$ cat src/rtl/alu_seq_if.sv
`default_nettype none
// ============================================================================
// alu_seq_if : operand/result handshake bundle for the sequential ALU
// Rev 1.0
// ============================================================================
interface alu_seq_if #(
  parameter int WIDTH = 32
) ();
  logic             in_valid;
  logic             in_ready;
  logic [WIDTH-1:0] A;
  logic [WIDTH-1:0] B;
  logic [3:0]       func;
  logic             out_valid;
  logic             out_ready;
  logic [WIDTH-1:0] result;
  logic             zero;
  logic             negative;
  logic             carry;
  logic             overflow;
  logic             illegal;

  modport master (
    output in_valid, A, B, func, out_ready,
    input  in_ready, out_valid, result, zero, negative, carry, overflow, illegal
  );

  modport slave (
    input  in_valid, A, B, func, out_ready,
    output in_ready, out_valid, result, zero, negative, carry, overflow, illegal
  );
endinterface
`default_nettype wire

$ cat src/rtl/alu_seq.sv
`default_nettype none
// ============================================================================
// alu_seq : handshaked multi-cycle ALU (bit-serial shifts, shift-add multiply)
// Rev 1.0
// ============================================================================
module alu_seq #(
  parameter int WIDTH = 32
) (
  input  logic      clk,
  input  logic      rst,
  alu_seq_if.slave  bus
);
  localparam int SHW = $clog2(WIDTH);
  localparam int CW  = SHW + 1;

  localparam logic [1:0] S_IDLE  = 2'd0;
  localparam logic [1:0] S_SHIFT = 2'd1;
  localparam logic [1:0] S_MUL   = 2'd2;
  localparam logic [1:0] S_DONE  = 2'd3;

  localparam logic [3:0] OP_ADD  = 4'd0;
  localparam logic [3:0] OP_SUB  = 4'd1;
  localparam logic [3:0] OP_AND  = 4'd2;
  localparam logic [3:0] OP_OR   = 4'd3;
  localparam logic [3:0] OP_XOR  = 4'd4;
  localparam logic [3:0] OP_NOT  = 4'd5;
  localparam logic [3:0] OP_SLA  = 4'd6;
  localparam logic [3:0] OP_SRA  = 4'd7;
  localparam logic [3:0] OP_SRL  = 4'd8;
  localparam logic [3:0] OP_MUL  = 4'd9;
  localparam logic [3:0] OP_SLT  = 4'd10;
  localparam logic [3:0] OP_SLTU = 4'd11;

  logic [1:0]       r_state;
  logic [1:0]       w_next;
  logic [WIDTH-1:0] r_acc;
  logic [WIDTH-1:0] r_opa;
  logic [WIDTH-1:0] r_opb;
  logic [CW-1:0]    r_cnt;
  logic [3:0]       r_func;
  logic [WIDTH-1:0] r_result;
  logic             r_zero;
  logic             r_neg;
  logic             r_carry;
  logic             r_ovf;
  logic             r_ill;
  logic             r_out_valid;

  logic             w_in_ready;
  logic             w_accept;
  logic             w_is_shift;
  logic             w_multi;
  logic             w_last;
  logic             w_fin;
  logic             w_carry;
  logic             w_ovf;
  logic             w_ill;
  logic [SHW-1:0]   w_k;
  logic [WIDTH:0]   w_sum;
  logic [WIDTH:0]   w_diff;
  logic [WIDTH-1:0] w_step;
  logic [WIDTH-1:0] w_mac;
  logic [WIDTH-1:0] w_res;

  assign w_in_ready = (r_state == S_IDLE) & ~rst;
  assign w_accept   = bus.in_valid & w_in_ready;
  assign w_k        = bus.B[SHW-1:0];
  assign w_is_shift = (bus.func == OP_SLA) | (bus.func == OP_SRA) | (bus.func == OP_SRL);
  assign w_multi    = (bus.func == OP_MUL) | (w_is_shift & (w_k != '0));
  assign w_last     = (r_cnt == CW'(1));
  // Extra top bit gives carry-out for ADD and borrow for SUB.
  assign w_sum      = {1'b0, bus.A} + {1'b0, bus.B};
  assign w_diff     = {1'b0, bus.A} - {1'b0, bus.B};
  assign w_mac      = r_acc + (r_opb[0] ? r_opa : '0);

  always_comb begin
    case (r_func)
      OP_SLA:  w_step = r_acc << 1;
      OP_SRA:  w_step = {r_acc[WIDTH-1], r_acc[WIDTH-1:1]};
      default: w_step = r_acc >> 1;
    endcase
  end

  always_ff @(posedge clk or posedge rst) begin
    if (rst) begin
      r_state <= S_IDLE;
    end else begin
      r_state <= w_next;
    end
  end

  always_comb begin
    w_next = r_state;
    case (r_state)
      S_IDLE: begin
        if (w_accept) begin
          if (bus.func == OP_MUL) begin
            w_next = S_MUL;
          end else if (w_multi) begin
            w_next = S_SHIFT;
          end else begin
            w_next = S_DONE;
          end
        end
      end
      S_SHIFT, S_MUL: begin
        if (w_last) begin
          w_next = S_DONE;
        end
      end
      S_DONE: begin
        if (bus.out_ready) begin
          w_next = S_IDLE;
        end
      end
      default: w_next = S_IDLE;
    endcase
  end

  // w_fin marks the edge at which a final result and its flags are captured.
  always_comb begin
    w_fin   = 1'b0;
    w_res   = '0;
    w_carry = 1'b0;
    w_ovf   = 1'b0;
    w_ill   = 1'b0;
    case (r_state)
      S_IDLE: begin
        if (w_accept && !w_multi) begin
          w_fin = 1'b1;
          case (bus.func)
            OP_ADD: begin
              w_res   = w_sum[WIDTH-1:0];
              w_carry = w_sum[WIDTH];
              w_ovf   = (bus.A[WIDTH-1] == bus.B[WIDTH-1]) &
                        (w_sum[WIDTH-1] != bus.A[WIDTH-1]);
            end
            OP_SUB: begin
              w_res   = w_diff[WIDTH-1:0];
              w_carry = w_diff[WIDTH];
              w_ovf   = (bus.A[WIDTH-1] != bus.B[WIDTH-1]) &
                        (w_diff[WIDTH-1] != bus.A[WIDTH-1]);
            end
            OP_AND:  w_res = bus.A & bus.B;
            OP_OR:   w_res = bus.A | bus.B;
            OP_XOR:  w_res = bus.A ^ bus.B;
            OP_NOT:  w_res = ~bus.A;
            OP_SLA, OP_SRA, OP_SRL: w_res = bus.A;
            OP_SLT:  w_res = {{(WIDTH-1){1'b0}}, ($signed(bus.A) < $signed(bus.B))};
            OP_SLTU: w_res = {{(WIDTH-1){1'b0}}, (bus.A < bus.B)};
            default: w_ill = 1'b1;
          endcase
        end
      end
      S_SHIFT: begin
        w_fin = w_last;
        w_res = w_step;
      end
      S_MUL: begin
        w_fin = w_last;
        w_res = w_mac;
      end
      default: w_fin = 1'b0;
    endcase
  end

  always_ff @(posedge clk or posedge rst) begin
    if (rst) begin
      r_acc       <= '0;
      r_opa       <= '0;
      r_opb       <= '0;
      r_cnt       <= '0;
      r_func      <= '0;
      r_result    <= '0;
      r_zero      <= 1'b0;
      r_neg       <= 1'b0;
      r_carry     <= 1'b0;
      r_ovf       <= 1'b0;
      r_ill       <= 1'b0;
      r_out_valid <= 1'b0;
    end else begin
      case (r_state)
        S_IDLE: begin
          if (w_accept) begin
            r_func <= bus.func;
            if (bus.func == OP_MUL) begin
              r_acc <= '0;
              r_opa <= bus.A;
              r_opb <= bus.B;
              r_cnt <= CW'(WIDTH);
            end else begin
              r_acc <= bus.A;
              r_cnt <= {1'b0, w_k};
            end
          end
        end
        S_SHIFT: begin
          r_acc <= w_step;
          r_cnt <= r_cnt - CW'(1);
        end
        S_MUL: begin
          r_acc <= w_mac;
          r_opa <= r_opa << 1;
          r_opb <= r_opb >> 1;
          r_cnt <= r_cnt - CW'(1);
        end
        default: r_cnt <= r_cnt;
      endcase

      if (w_fin) begin
        r_result    <= w_res;
        r_zero      <= (w_res == '0) & ~w_ill;
        r_neg       <= w_res[WIDTH-1];
        r_carry     <= w_carry;
        r_ovf       <= w_ovf;
        r_ill       <= w_ill;
        r_out_valid <= 1'b1;
      end else if ((r_state == S_DONE) && bus.out_ready) begin
        r_out_valid <= 1'b0;
      end
    end
  end

  assign bus.in_ready  = w_in_ready;
  assign bus.out_valid = r_out_valid;
  assign bus.result    = r_result;
  assign bus.zero      = r_zero;
  assign bus.negative  = r_neg;
  assign bus.carry     = r_carry;
  assign bus.overflow  = r_ovf;
  assign bus.illegal   = r_ill;
endmodule
`default_nettype wire

$ cat src/flat_wrapper.sv
// flat-port wrapper written by rule: the top's interface ports become plain ports
module alu_seq_flat 
#(
  parameter int WIDTH = 32
)
  (clk, rst, bus_in_valid, bus_A, bus_B, bus_func, bus_out_ready, bus_in_ready, bus_out_valid, bus_result, bus_zero, bus_negative, bus_carry, bus_overflow, bus_illegal);
  alu_seq_if #(.WIDTH(WIDTH)) bus_i ();
  input  logic clk;
  input  logic rst;
  input wire logic [$bits(bus_i.in_valid)-1:0] bus_in_valid;
  input wire logic [$bits(bus_i.A)-1:0] bus_A;
  input wire logic [$bits(bus_i.B)-1:0] bus_B;
  input wire logic [$bits(bus_i.func)-1:0] bus_func;
  input wire logic [$bits(bus_i.out_ready)-1:0] bus_out_ready;
  output wire logic [$bits(bus_i.in_ready)-1:0] bus_in_ready;
  output wire logic [$bits(bus_i.out_valid)-1:0] bus_out_valid;
  output wire logic [$bits(bus_i.result)-1:0] bus_result;
  output wire logic [$bits(bus_i.zero)-1:0] bus_zero;
  output wire logic [$bits(bus_i.negative)-1:0] bus_negative;
  output wire logic [$bits(bus_i.carry)-1:0] bus_carry;
  output wire logic [$bits(bus_i.overflow)-1:0] bus_overflow;
  output wire logic [$bits(bus_i.illegal)-1:0] bus_illegal;
  assign bus_i.in_valid = bus_in_valid;
  assign bus_i.A = bus_A;
  assign bus_i.B = bus_B;
  assign bus_i.func = bus_func;
  assign bus_i.out_ready = bus_out_ready;
  assign bus_in_ready = bus_i.in_ready;
  assign bus_out_valid = bus_i.out_valid;
  assign bus_result = bus_i.result;
  assign bus_zero = bus_i.zero;
  assign bus_negative = bus_i.negative;
  assign bus_carry = bus_i.carry;
  assign bus_overflow = bus_i.overflow;
  assign bus_illegal = bus_i.illegal;
  alu_seq #(.WIDTH(WIDTH)) u_core (.clk(clk), .rst(rst), .bus(bus_i));
endmodule
$ cat config.mk
export PLATFORM = asap7
export DESIGN_NAME = alu_seq_flat
export DESIGN_NICKNAME = d
export VERILOG_FILES = /design/src/rtl/alu_seq_if.sv /design/src/rtl/alu_seq.sv /design/src/flat_wrapper.sv
export SDC_FILE = /design/constraint.sdc
export NUM_CORES = 1
export LEC_CHECK = 0
export ABC_AREA = 0
export BUFFER_PORTS_ARGS = -buffer_cell BUFx2_ASAP7_75t_R
export CORE_UTILIZATION = 44
export CORNER = BC
export CTS_CLUSTER_SIZE = 10
export DETAILED_ROUTE_END_ITERATION = 8
export PLACE_DENSITY = 0.64
export SLEW_MARGIN = 40
export SYNTH_ARGS = -nofsm -noshare
export SYNTH_HDL_FRONTEND = slang
export SYNTH_SLANG_ARGS = --single-unit
export TNS_END_PERCENT = 50
$ cat constraint.sdc
# times in ps, capacitances in fF
create_clock -name clk -period 795 [get_ports clk]
set_clock_uncertainty 10 [all_clocks]
set_input_delay 159 -clock clk [delete_from_list [all_inputs] [get_ports clk]]
set_output_delay 159 -clock clk [all_outputs]
set_load 1 [all_outputs]
Word level (Yosys, flattened, before mapping)
Cells that the tools add are included.
{"block": "word_totals", "reg_bits": 146, "in_bits": 72, "out_inout_bits": 39, "wordCells": 114}
{"block": "classes", "n_addsub": 4, "magnitude_cmp": 2, "n_eq_ne": 25, "mux": 36, "n_bitwise": 15, "reduce_logical": 19}
{"op": "$pmux 32 s9", "count": 1}
{"op": "$mux 32", "count": 8}
{"op": "$pmux 32 s2", "count": 3}
{"op": "$pmux 32 s3", "count": 2}
{"op": "$lt 32x32->1", "count": 2}
{"op": "$add 32x32->33", "count": 1}
{"op": "$sub 32x32->33", "count": 1}
{"op": "$add 32x32->32", "count": 1}
{"op": "$and 32x32->32", "count": 1}
{"op": "$logic_not 32->1", "count": 1}
{"op": "$not 32->32", "count": 1}
{"op": "$or 32x32->32", "count": 1}
{"op": "$xor 32x32->32", "count": 1}
{"op": "$eq 4x3->1 const B", "count": 6}
{"op": "$eq 4x4->1 const B", "count": 4}
{"op": "$mux 6", "count": 2}
{"op": "$pmux 6 s2", "count": 1}
{"op": "$reduce_or 11->1", "count": 1}
{"op": "$mux 1", "count": 10}
{"op": "$mux 2", "count": 5}
{"op": "$eq 4x2->1 const B", "count": 2}
{"op": "$and 1x1->1", "count": 6}
{"op": "$eq 6x1->1 const B", "count": 1}
{"op": "$pmux 1 s2", "count": 3}
{"op": "22 further kinds", "count": 36}

Logic depth before layout (Yosys ltp)
Gate-level depths: netlist (run 1).
{"block": "depth", "ltp_word": 11, "depth_mapped": 19, "depth_no_buf": 17}

Least setup slack after synthesis (run 1)
OpenSTA, ideal clock, no wires.
{"block": "synth_timing", "path_kind": "input to register", "startpoint": "input rst", "endpoint": "register u_core.r_zero, in the netlist u_core.bus.zero", "setup_ps": 14.9, "arrival_ps": 751.2, "required_ps": 770.1, "setup_slack_ps": 18.9, "path_stages": 11, "n_path_buf": 0, "cell_sequence": "INVx1 AND2x2 NAND2x1 OR3x2 OA31x2 AND5x1 AND5x1 AND5x1 AND4x1 AND4x1 AO32x2"}
{"block": "synth_via", "elab_chain_cells": 8, "elab_cells_between_ends": 13, "cone_classes": "mux: 6; bitwise: 5; reduce/logical: 2"}
{"item": "from (decl)", "line": "flat_wrapper.sv:9", "source": "input logic rst;"}
{"item": "$not 1->1 (*)", "line": "alu_seq.sv:65", "source": "assign w_in_ready = (r_state == S_IDLE) & ~rst;"}
{"item": "$and 1x1->1 (*)", "line": "alu_seq.sv:65"}
{"item": "via bus_in_ready", "line": "flat_wrapper.sv:15", "source": "output wire logic [$bits(bus_i.in_ready)-1:0] bus_in_ready;"}
{"item": "$and 1x1->1 (*)", "line": "alu_seq.sv:66", "source": "assign w_accept = bus.in_valid & w_in_ready;"}
{"item": "$logic_and 1x1->1 (*)", "line": "alu_seq.sv:129", "source": "if (w_accept && !w_multi) begin"}
{"item": "$mux 32 / $mux 1 (equally long branches)", "line": "alu_seq.sv:129"}
{"item": "$pmux 32 s3 / $mux 1 (equally long branches)", "line": "alu_seq.sv:127", "source": "case (r_state)"}
{"item": "$logic_not 32->1 / $not 1->1 (equally long branches)", "line": "alu_seq.sv:212", "source": "r_zero <= (w_res == '0) & ~w_ill;"}
{"item": "$and 1x1->1", "line": "alu_seq.sv:212"}
{"item": "to (signal assigned)", "line": "alu_seq.sv:212"}
{"item": "to (decl)", "line": "alu_seq.sv:42", "source": "logic r_zero;"}
Mark *: on every way through the listed nets, which the timed path passes. The rest lies on a longest branch.
A chain may end at the register's enable or synchronous reset.

Final worst setup path (run 1)
{"block": "layout_timing", "startpoint": "input bus_func[3]", "endpoint": "register u_core.r_zero, in the netlist u_core.bus.zero"}
{"block": "layout_via", "elab_chain_cells": 11, "elab_cells_between_ends": 31, "cone_classes": "eq/ne: 11; mux: 8; bitwise: 6; reduce/logical: 6"}
{"item": "from (decl)", "line": "flat_wrapper.sv:13", "source": "input wire logic [$bits(bus_i.func)-1:0] bus_func;"}
{"item": "$eq 4x3->1", "line": "alu_seq.sv:68, alu_seq.sv:131"}
{"item": "$or 1x1->1 (2 in a row)", "line": "alu_seq.sv:68", "source": "assign w_is_shift = (bus.func == OP_SLA) | (bus.func == OP_SRA) | (bus.func == OP_SRL);"}
{"item": "$and 1x1->1", "line": "alu_seq.sv:69", "source": "assign w_multi = (bus.func == OP_MUL) | (w_is_shift & (w_k != '0));"}
{"item": "$or 1x1->1", "line": "alu_seq.sv:69"}
{"item": "$logic_not 1->1", "line": "alu_seq.sv:129"}
{"item": "$logic_and 1x1->1", "line": "alu_seq.sv:129"}
{"item": "$mux 32 / $mux 1 (equally long branches)", "line": "alu_seq.sv:129"}
{"item": "$pmux 32 s3 / $mux 1 (equally long branches)", "line": "alu_seq.sv:127"}
{"item": "$logic_not 32->1 / $not 1->1 (equally long branches)", "line": "alu_seq.sv:212"}
{"item": "$and 1x1->1", "line": "alu_seq.sv:212"}
Parallel ways exist; a longest one is shown, timed or not.

==> flow_summary.json, run 1 <==
{
  "status": "finished, final reports clean",
  "endpoint_kind": "flip-flop",
  "grt.m4_usage_pct": 3.89,
  "path_buf_inv": 3,
  "die_y_um": 27.9,
  "core.rowCount": 95,
  "use_m2_pct": 31.4,
  "r2r-start": "u_core.r_opb[0]",
  "cts_root_buf": "BUFx8",
  "nets": 2609,
  "post-dp-hpwl_um": 6780,
  "drv_cap": 0,
  "rsz0062_at_grt": "no",
  "ios": 111,
  "crit_family": "simple AND/OR/NAND/NOR gates",
  "cts_tree": "built",
  "slew_violations": 0,
  "antenna_cells": 0,
  "ys_warn_count": 1,
  "fin_setup_tns_ps": 0,
  "relSlewSlack_pct": 41.9,
  "syn_inst": 2488,
  "grt_use_total_pct": 13.3,
  "cp.arrival_ps": 603,
  "grt_pass1_vias": 21800,
  "dr.pass1.iters": 4,
  "postRouteAntennaNets": 0,
  "htree_levels": 4,
  "setup_viol": 0,
  "p_leak_uw": 0.185,
  "synth_top_area_share_pct": 18.6,
  "grt_pass1_wl_um": 12900,
  "syn_area_um2": 295,
  "fin_crit_sh_pct": 71.5,
  "routed_wl_um": 8860,
  "synth_cell_types": 51,
  "final_hold_viol_count": 0,
  "synthTopCellsByCount": "234 x BUFx2, 208 x AO21x1, 191 x INVx1, 169 x OA21x2, 154 x OR3x1",
  "clock_latency_ps": 67,
  "avgSynthCellArea_um2": 0.118,
  "crit_top_cell": "AND5x1",
  "viasPerCell": 9.13,
  "busiest_layer": "M2",
  "worst_pin_slew_ps": 186,
  "dieArea_um2": 777,
  "grt_overflow": 0,
  "drt_iter0_markers": 792,
  "critical_path_class": "in2reg",
  "grt_max_degree": 102,
  "path_max_fanout": 21,
  "hp-class": "reg2reg",
  "synth.yosys.seq_area_share_pct": 18.6,
  "cp.required_ps": 830,
  "drc_errors": 0,
  "start_kind": "input pin",
  "fin_util_pct": 46.5,
  "start_util_pct": 44.5,
  "cts_buffer_depth": 2,
  "crit_path_top_delay_cell": "INVx1",
  "p_per_area_nw_per_um2": 11700,
  "grt_use_m3_pct": 26.4,
  "coreArea_um2": 662,
  "ys_seq_elements": 145,
  "synth.most_common_cell": "BUFx2",
  "min-delay-start": "u_core.r_opb[24]",
  "cts-hold-fix-buffers": 0,
  "synth_area_leaders": "DFFASRHQNx1 19%, AO21x1 6.2%, OA21x2 5.9%, BUFx2 5.8%, XNOR2x2 5.4%",
  "fin_crit_ps": 569,
  "syn_to_final_growth_pct": 4.36,
  "vias": 25400,
  "crit_chain": "BUFx2 -> INVx1 -> BUFx3 -> AND2x2 -> NAND2x1 -> OA211x2 -> OA222x2 -> OA211x2 -> AND5x1 -> AND5x1 -> AND5x1 -> AND4x1 -> AND4x1 -> AO32x2",
  "synthArstFlopShare_pct": 100,
  "slowest_delay_ps": 69,
  "fp.dieW_um": 27.9,
  "drt-wirelength-per-cell_um": 3.18,
  "numPortBuffers": 110,
  "ys.flop_type": "DFFASRHQNx1",
  "clock_sinks": 145,
  "cts_inserted_buffers": 17,
  "ctsResizeCount": 0,
  "max-vdd-ir-drop_v": 0.00315,
  "yosys.area.top_type": "DFFASRHQNx1",
  "cts_setup_buffers": 0,
  "fmaxAchievable_mhz": 1760,
  "startpoint": "bus_func[3]",
  "clkTransAtPathRegs_ps": 12,
  "globalplace.congestion": 0.647,
  "layout-drive-gt1-share_pct": 37.8
}
[power by group]
part | total (uW) | internal, uW | switching [uW]
clock | 360 | 215 | 145
sequential | 771 | 504 | 267
combinational | 2470 | 1280 | 1190
[cell families (layout without fill, tap and decap cells)]
logic type                 after synthesis  after routing  share of synthesized area (%)
AOI/OAI and AO/OA                      931            931                           37.8
xor gates and xnor gates               133            133                           7.26
adders and majority gates               69             69                           3.15
buffers and inverters                  439            354                           9.16
DFF                                    145            145                           18.6
other                                    1            145                         0.0148
and+or+nand+nor                        770            770                           24.0
[state kept, by name, indices dropped and copies added (netlist names)]
signal / flops
u_core.r_acc: 32
u_core.r_opa: 32
u_core.r_opb: 32
u_core.bus.result: 31
u_core.r_cnt: 6
u_core.r_func: 4
u_core.r_state: 2
u_core.bus.carry: 1
u_core.bus.illegal: 1
u_core.bus.negative: 1
u_core.bus.out_valid: 1
u_core.bus.overflow: 1
u_core.bus.zero: 1
[area by class of cell]
type	count	area (um^2)
fillers	3474	354
flip-flops and latches	145	55.0
well taps	238	6.94
tie cells	145	6.34
multi-input cells	1903	213
repair buffers	131	10.7
inverters	191	8.38
clock inverters	12	1.82
clock buffers	20	5.63
[cells in the final DEF, fill, tap and decap left out, drive strengths merged, types with 4 or more instances in the layout]
master / instances
INV: 200
OA222: 4
AO33: 9
TIEHI: 145
NOR3: 8
AOI22: 14
OA21: 169
XOR2: 29
MAJ: 66
DFFASRHQN: 145
AND5: 10
OA211: 133
NAND3: 6
OR2: 87
AO31: 12
OR4: 36
OR3: 155
BUF: 151
OAI21: 49
AOI211: 20
OR5: 19
OA221: 4
OA31: 18
AND3: 80
XNOR2: 104
AO32: 39
AO22: 35
AO221: 35
NAND2: 131
AOI221: 14
OA22: 10
AND2: 129
NOR2: 70
AND4: 39
AO21: 208
AOI21: 133
AO211: 18
[through the flow]
step                std cells  cell area [um^2]  setup slack, ps  total power [uW]  hold slack [ps]
CTS                      2782               307              238              3570             28.6
finish                   2785               308              226              3600             28.6
floorplan                2632               301             18.9              2950             26.9
detailed placement       2750               300              175              3210             28.4
global route             2785               308              225              3710             29.9
global placement         2748               299              178              3190             28.2
[worst paths after layout]
kind | to | depth (start not counted) | slack (ps)
setup / recovery | u_core.bus.zero | 14 | 226
hold / removal | u_core.r_opb[24] | 1 | 29
setup reg to reg | u_core.bus.zero | 13 | 272
hold reg to reg | u_core.r_opb[24] | 1 | 29
max in group asynchronous | u_core.r_acc[21] | 3 | 547
min in group asynchronous | u_core.r_opb[8] | 2 | 97
[routing by layer]
layer / wire length [um] / share of wire, %
M7: 16 / 0.18
M6: 3 / 0.034
M3: 4250 / 48
M5: 325 / 3.7
M2: 3100 / 35
M4: 1160 / 13
(Power assumes the default switching activity.)
==> run 2, diff against run 1 <==
- clock period: 795 -> 560 ps (I/O delays scaled with it)
==> run 2 against run 1 <==
- worst setup slack lost 150 ps
- count of clock-buffer cells in the layout shrank 2
- die area is the same
- largest cell class unchanged
- critical path depth grew 4
- core utilization grew 0.67 points
- first-iteration DRC count shrank 9.0%
- non-clock buffer count grew 40
- register-to-register slack lost 180 ps
- cell count grew 1.4%
==> flow_summary.json, run 2 (synthesis gave the netlist of run 1 again) <==
{
  "cts_buffer_depth": 2,
  "worst_pin_slew_ps": 206,
  "p_switching_uw": 2340,
  "grt_max_degree": 101,
  "drc_errors": 0,
  "dr.pass1.iters": 5,
  "drt-wirelength-per-cell_um": 3.29,
  "slew_violations": 0,
  "coreArea_um2": 662,
  "cts_inserted_buffers": 17,
  "r2r_setup_slack_ps": 88,
  "slowest_delay_ps": 35,
  "r2r-end": "u_core.bus.zero",
  "combPwrFrac_pct": 68.7,
  "p_clk_share_pct": 10.3,
  "drt_iter0_markers": 721,
  "max-vdd-ir-drop_v": 0.00550,
  "endpoint_kind": "flip-flop",
  "crit_path_top_delay_cell": "XOR2x2",
  "clock_sinks": 145,
  "status": "finished, final reports clean",
  "grt_use_total_pct": 14.0,
  "m4WireLength_um": 1370,
  "relSlewSlack_pct": 35.5,
  "cts_tree": "built",
  "vias": 26100,
  "antenna_cells": 0,
  "clock_latency_ps": 63,
  "hp-class": "reg2reg",
  "internal_power_uw": 2850,
  "m2_length_um": 3110,
  "reg2reg_depth": 13,
  "globalplace.congestion": 0.685,
  "viasPerCell": 9.24,
  "fin_util_pct": 47.1,
  "postRouteAntennaNets": 0,
  "sequentialPowerShare_pct": 21.1,
  "die_y_um": 27.9,
  "drv_cap": 0,
  "layout-drive-gt1-share_pct": 38.7,
  "clkTransAtPathRegs_ps": 11,
  "cts-hold-fix-buffers": 0,
  "start_kind": "input pin",
  "ctsResizeCount": 0,
  "nets": 2649,
  "swShare_pct": 45.1,
  "p_per_area_nw_per_um2": 16600,
  "cp.arrival_ps": 515,
  "cts_setup_buffers": 0,
  "fin_crit_sh_pct": 86.0,
  "grt_overflow": 0,
  "grt_pass1_wl_um": 13400,
  "routed_wl_um": 9290,
  "r2r-start": "u_core.r_opb[0]",
  "start_util_pct": 44.5,
  "post-dp-hpwl_um": 7030,
  "fin_setup_tns_ps": 0,
  "final_hold_viol_count": 0,
  "fin_crit_ps": 481,
  "cts_root_buf": "BUFx8",
  "final_common_cell": "AO21x1",
  "largestRegisters": "u_core.r_acc: 32 flops, u_core.r_opa: 32 flops, u_core.r_opb: 32 flops",
  "startpoint": "bus_A[5]",
  "rsz0062_at_grt": "no",
  "fp.dieW_um": 27.9,
  "dieArea_um2": 777,
  "core.rowCount": 95,
  "syn_to_final_growth_pct": 5.87,
  "critPathCapture": "u_core.bus.zero",
  "p_leak_uw": 0.188,
  "path_max_fanout": 9,
  "crit_chain": "BUFx2 -> XOR2x2 -> OR2x2 -> NOR3x1 -> AND2x2 -> AND4x1 -> NOR3x1 -> OAI21x1 -> MAJx2 -> MAJx2 -> FAx1 -> AO32x1 -> AO21x1 -> AO21x1 -> AOI221x1 -> AND5x1 -> AND4x1 -> AO32x2",
  "htree_levels": 4,
  "final_cell_mix": "208 x AO21x1, 190 x INVx1, 169 x OA21x2, 153 x OR3x1",
  "critical_path_class": "in2reg",
  "grt_pass1_vias": 22100,
  "m3_length_um": 4460,
  "ios": 111,
  "cp.required_ps": 593,
  "fmaxAchievable_mhz": 2080,
  "setup_viol": 0,
  "numPortBuffers": 110
}
run 2: changes by cell type in the layout (fill, tap and decap cells not counted), moves of 2 or more:
cell,before,now
INVx4,4,2
BUFx2,112,110
BUFx6f,4,7
BUFx12,0,2
CKINVDCx6p67,1,4
BUFx3,14,51
run 2: worst max-delay path, delay by kind of cell:
family | cells | cell delay (ps)
AO/OA/AOI/OAI | 6 | 119
AND/OR/NAND/NOR | 7 | 160
adder cells (fa/ha/maj) | 3 | 60
XOR/XNOR | 1 | 35
buffers and inverters | 1 | 22
run 2: area by class of cell:
cell class | instances | area (um^2)
fillers | 3399 | 350
multi-input cells | 1903 | 213
flip-flops and latches | 145 | 55.0
repair buffers | 171 | 14.3
inverters | 191 | 8.38
well taps | 238 | 6.94
tie cells | 145 | 6.34
clock buffers | 18 | 5.54
clock inverters | 14 | 2.80
run 2: how the worst min path moves through the flow:
stage                     cells after the start                  to  slack [ps]          startpoint
after global routing                          1  u_core.bus.illegal          29  u_core.bus.illegal
after detailed placement                      1  u_core.bus.illegal          28  u_core.bus.illegal
after global placement                        1    u_core.r_opb[19]          28    u_core.r_opb[19]
after CTS                                     1  u_core.bus.illegal          28  u_core.bus.illegal
after floorplan                               1  u_core.bus.illegal          27  u_core.bus.illegal
final                                         1  u_core.bus.illegal          28  u_core.bus.illegal
run 2: per-layer routing:
metal,up-vias,track usage (%)
M3,2430,27.9
M1,9031,-
M4,247,4.60
M2,14400,32.3
M6,0,0
M7,-,0
M5,2,3.52
run 2: metrics by stage:
step / total power, uW / instance area [um^2] / hold WS (ps) / worst slack, ps / instances
after global placement: 4570 / 303 / 28.2 / 26.8 / 2790
after global routing: 5320 / 312 / 29.5 / 71.7 / 2825
after floorplan: 4180 / 301 / 26.9 / 52.2 / 2632
final: 5180 / 312 / 28.1 / 78.5 / 2825
after CTS: 5130 / 311 / 28.5 / 85.0 / 2822
after detailed placement: 4590 / 303 / 28.3 / 25.3 / 2790
run 2: power by group through the flow:
stage | clock (uW) | combinational [uW] | sequential [uW]
final | 532 | 3560 | 1090
after global routing | 549 | 3670 | 1110
after global placement | 0 | 3480 | 1090
after detailed placement | 0 | 3500 | 1090
after floorplan | 0 | 3340 | 836
after CTS | 536 | 3510 | 1090
==> run 3, diff against run 2 <==
- clock period: 560 -> 580 ps (I/O delays scaled with it)
==> run 3 against run 2 <==
- register-to-register slack better by 5 ps
- die area did not move
- via count up 0.55%
- wire length hardly changed
- flip-flop and latch count unchanged
- first-iteration DRC count is 3.3% higher
- worst setup slack improved by 3.6 ps
- sequential share of layout area is 0.091 points higher
- critical endpoint unchanged
- count of clock-buffer cells in the layout up 1
- worst hold slack better by 0.45 ps
==> flow_summary.json, run 3 (synthesis gave the netlist of run 1 again) <==
{
  "status": "finished, final reports clean",
  "dieArea_um2": 777,
  "r2r_setup_slack_ps": 93,
  "path_buf_inv": 2,
  "slowest_delay_ps": 34,
  "dr.pass1.iters": 4,
  "syn_to_final_growth_pct": 5.33,
  "cts_setup_buffers": 0,
  "min-delay-start": "u_core.r_opb[4]",
  "hp-class": "reg2reg",
  "grt_pass1_wl_um": 13300,
  "p_leak_uw": 0.186,
  "drv_cap": 0,
  "core.rowCount": 95,
  "fin_setup_tns_ps": 0,
  "postRouteAntennaNets": 0,
  "worst_pin_slew_ps": 205,
  "ctsResizeCount": 0,
  "nets": 2634,
  "grt_use_total_pct": 13.9,
  "fin_crit_ps": 498,
  "reg2reg_depth": 14,
  "final_cell_mix": "208 x AO21x1, 190 x INVx1, 169 x OA21x2, 153 x OR3x1",
  "r2r-end": "u_core.bus.zero",
  "cts-hold-fix-buffers": 0,
  "cts_buffer_depth": 2,
  "critical_path_cell_count": 18,
  "routed_wl_um": 9280,
  "max-vdd-ir-drop_v": 0.00493,
  "crit_family": "compound AO/OA/AOI/OAI gates",
  "largestRegisters": "u_core.r_acc: 32 flops, u_core.r_opa: 32 flops, u_core.r_opb: 32 flops",
  "grt_overflow": 0,
  "p_per_area_nw_per_um2": 16100,
  "crit_chain": "BUFx2 -> INVx1 -> AND2x2 -> AO221x1 -> OAI21x1 -> AND4x1 -> NOR3x1 -> OAI21x1 -> MAJx2 -> MAJx2 -> FAx1 -> AO32x1 -> AO21x1 -> AO21x1 -> AOI221x1 -> AND5x1 -> AND4x1 -> AO32x2",
  "cp.arrival_ps": 531,
  "relSlewSlack_pct": 35.8,
  "crit_path_top_delay_cell": "AO221x1",
  "start_kind": "input pin",
  "start_util_pct": 44.5,
  "ios": 111,
  "numPortBuffers": 110,
  "drt_iter0_markers": 745,
  "htree_levels": 4,
  "coreArea_um2": 662,
  "critical_path_class": "in2reg",
  "grt_pass1_vias": 22000,
  "holdPathEnd": "u_core.r_opb[4]",
  "clock_sinks": 145,
  "final_common_cell": "AO21x1",
  "setup_viol": 0,
  "clock_latency_ps": 70,
  "path_max_fanout": 11,
  "fill_cells": 3466,
  "r2r-start": "u_core.r_opb[0]",
  "drc_errors": 0,
  "cp.required_ps": 613,
  "cts_inserted_buffers": 17,
  "fp.dieW_um": 27.9,
  "slew_violations": 0,
  "endpoint_kind": "flip-flop",
  "clkTransAtPathRegs_ps": 12,
  "globalplace.congestion": 0.692,
  "viasPerCell": 9.34,
  "die_y_um": 27.9,
  "final-seq-area_um2": 55.0,
  "rsz0062_at_grt": "no",
  "stdcell_area_um2": 310,
  "post-dp-hpwl_um": 7090,
  "multi_input_area_um2": 213,
  "cts_root_buf": "BUFx8",
  "fin_util_pct": 46.9,
  "antenna_cells": 0,
  "fmaxAchievable_mhz": 2010,
  "cts_tree": "built",
  "placed_cell_area_um2": 302,
  "final_hold_viol_count": 0,
  "fin_crit_sh_pct": 85.8,
  "hold_depth": 1,
  "grt_max_degree": 99,
  "vias": 26300,
  "drt-wirelength-per-cell_um": 3.30,
  "layout-drive-gt1-share_pct": 38.4
}
[run 3: changes by cell type in the layout (fill, tap and decap cells not counted), sizes merged]
| cell | delta |
|---|---|
| BUF | -14 |
| INV | -1 |
[run 3: power breakdown]
part | switching (uW) | internal (uW) | leakage (uW) | total (uW)
Sequential | 359 | 691 | 0.0175 | 1050
Clock | 212 | 305 | 0.00686 | 517
Combinational | 1690 | 1750 | 0.162 | 3440
[run 3: worst register-to-register path, stage delays in order, from the launching register on]
cell and delay [ps]:
DFFASRHQNx1 70, BUFx6f 34, BUFx6f 63, NOR2x1 35, XNOR2x2 30, AND2x2 17
OA211x2 28, AOI221x1 10, OA211x2 26, AND2x4 18, AND5x2 30, AND5x2 26
AND4x1 23, AND4x1 21, AO32x2 20
[run 3: layer usage]
| layer | wire length [um] | global-route usage, % | vias up |
|---|---|---|---|
| M1 | - | - | 9001 |
| M2 | 3200 | 32.6 | 14700 |
| M3 | 4490 | 28.2 | 2313 |
| M4 | 1240 | 3.67 | 241 |
| M5 | 340 | 3.18 | 8 |
| M6 | 7 | 0 | 0 |
| M7 | 0 | 0 | - |
[run 3: worst max path at each step]
stage | startpoint | end | slack, ps
floorplan | rst | u_core.bus.zero | 13
global placement | bus_A[2] | u_core.bus.zero | 35
detailed placement | bus_A[2] | u_core.bus.zero | 30
CTS | bus_A[2] | u_core.bus.zero | 90
global route | bus_A[2] | u_core.bus.zero | 78
finish | bus_A[2] | u_core.bus.zero | 82
[run 3: layout make-up]
class,count,share of cell area [%]
Clock inverter,13,0.855
Tap cell,238,2.24
Inverter,191,2.70
Clock buffer,19,1.84
Timing Repair Buffer,156,4.09
Sequential cell,145,17.7
Multi-Input combinational cell,1903,68.5
Tie cell,145,2.04
[run 3: per-stage QoR]
stage	instances	total power [uW]	hold slack (ps)	setup WS, ps
floorplan	2632	4030	26.9	13.0
global placement	2777	4410	28.3	34.6
detailed placement	2777	4430	28.6	30.4
CTS	2809	4950	28.8	89.6
global route	2810	5130	29.7	78.3
finish	2810	5000	28.6	82.2
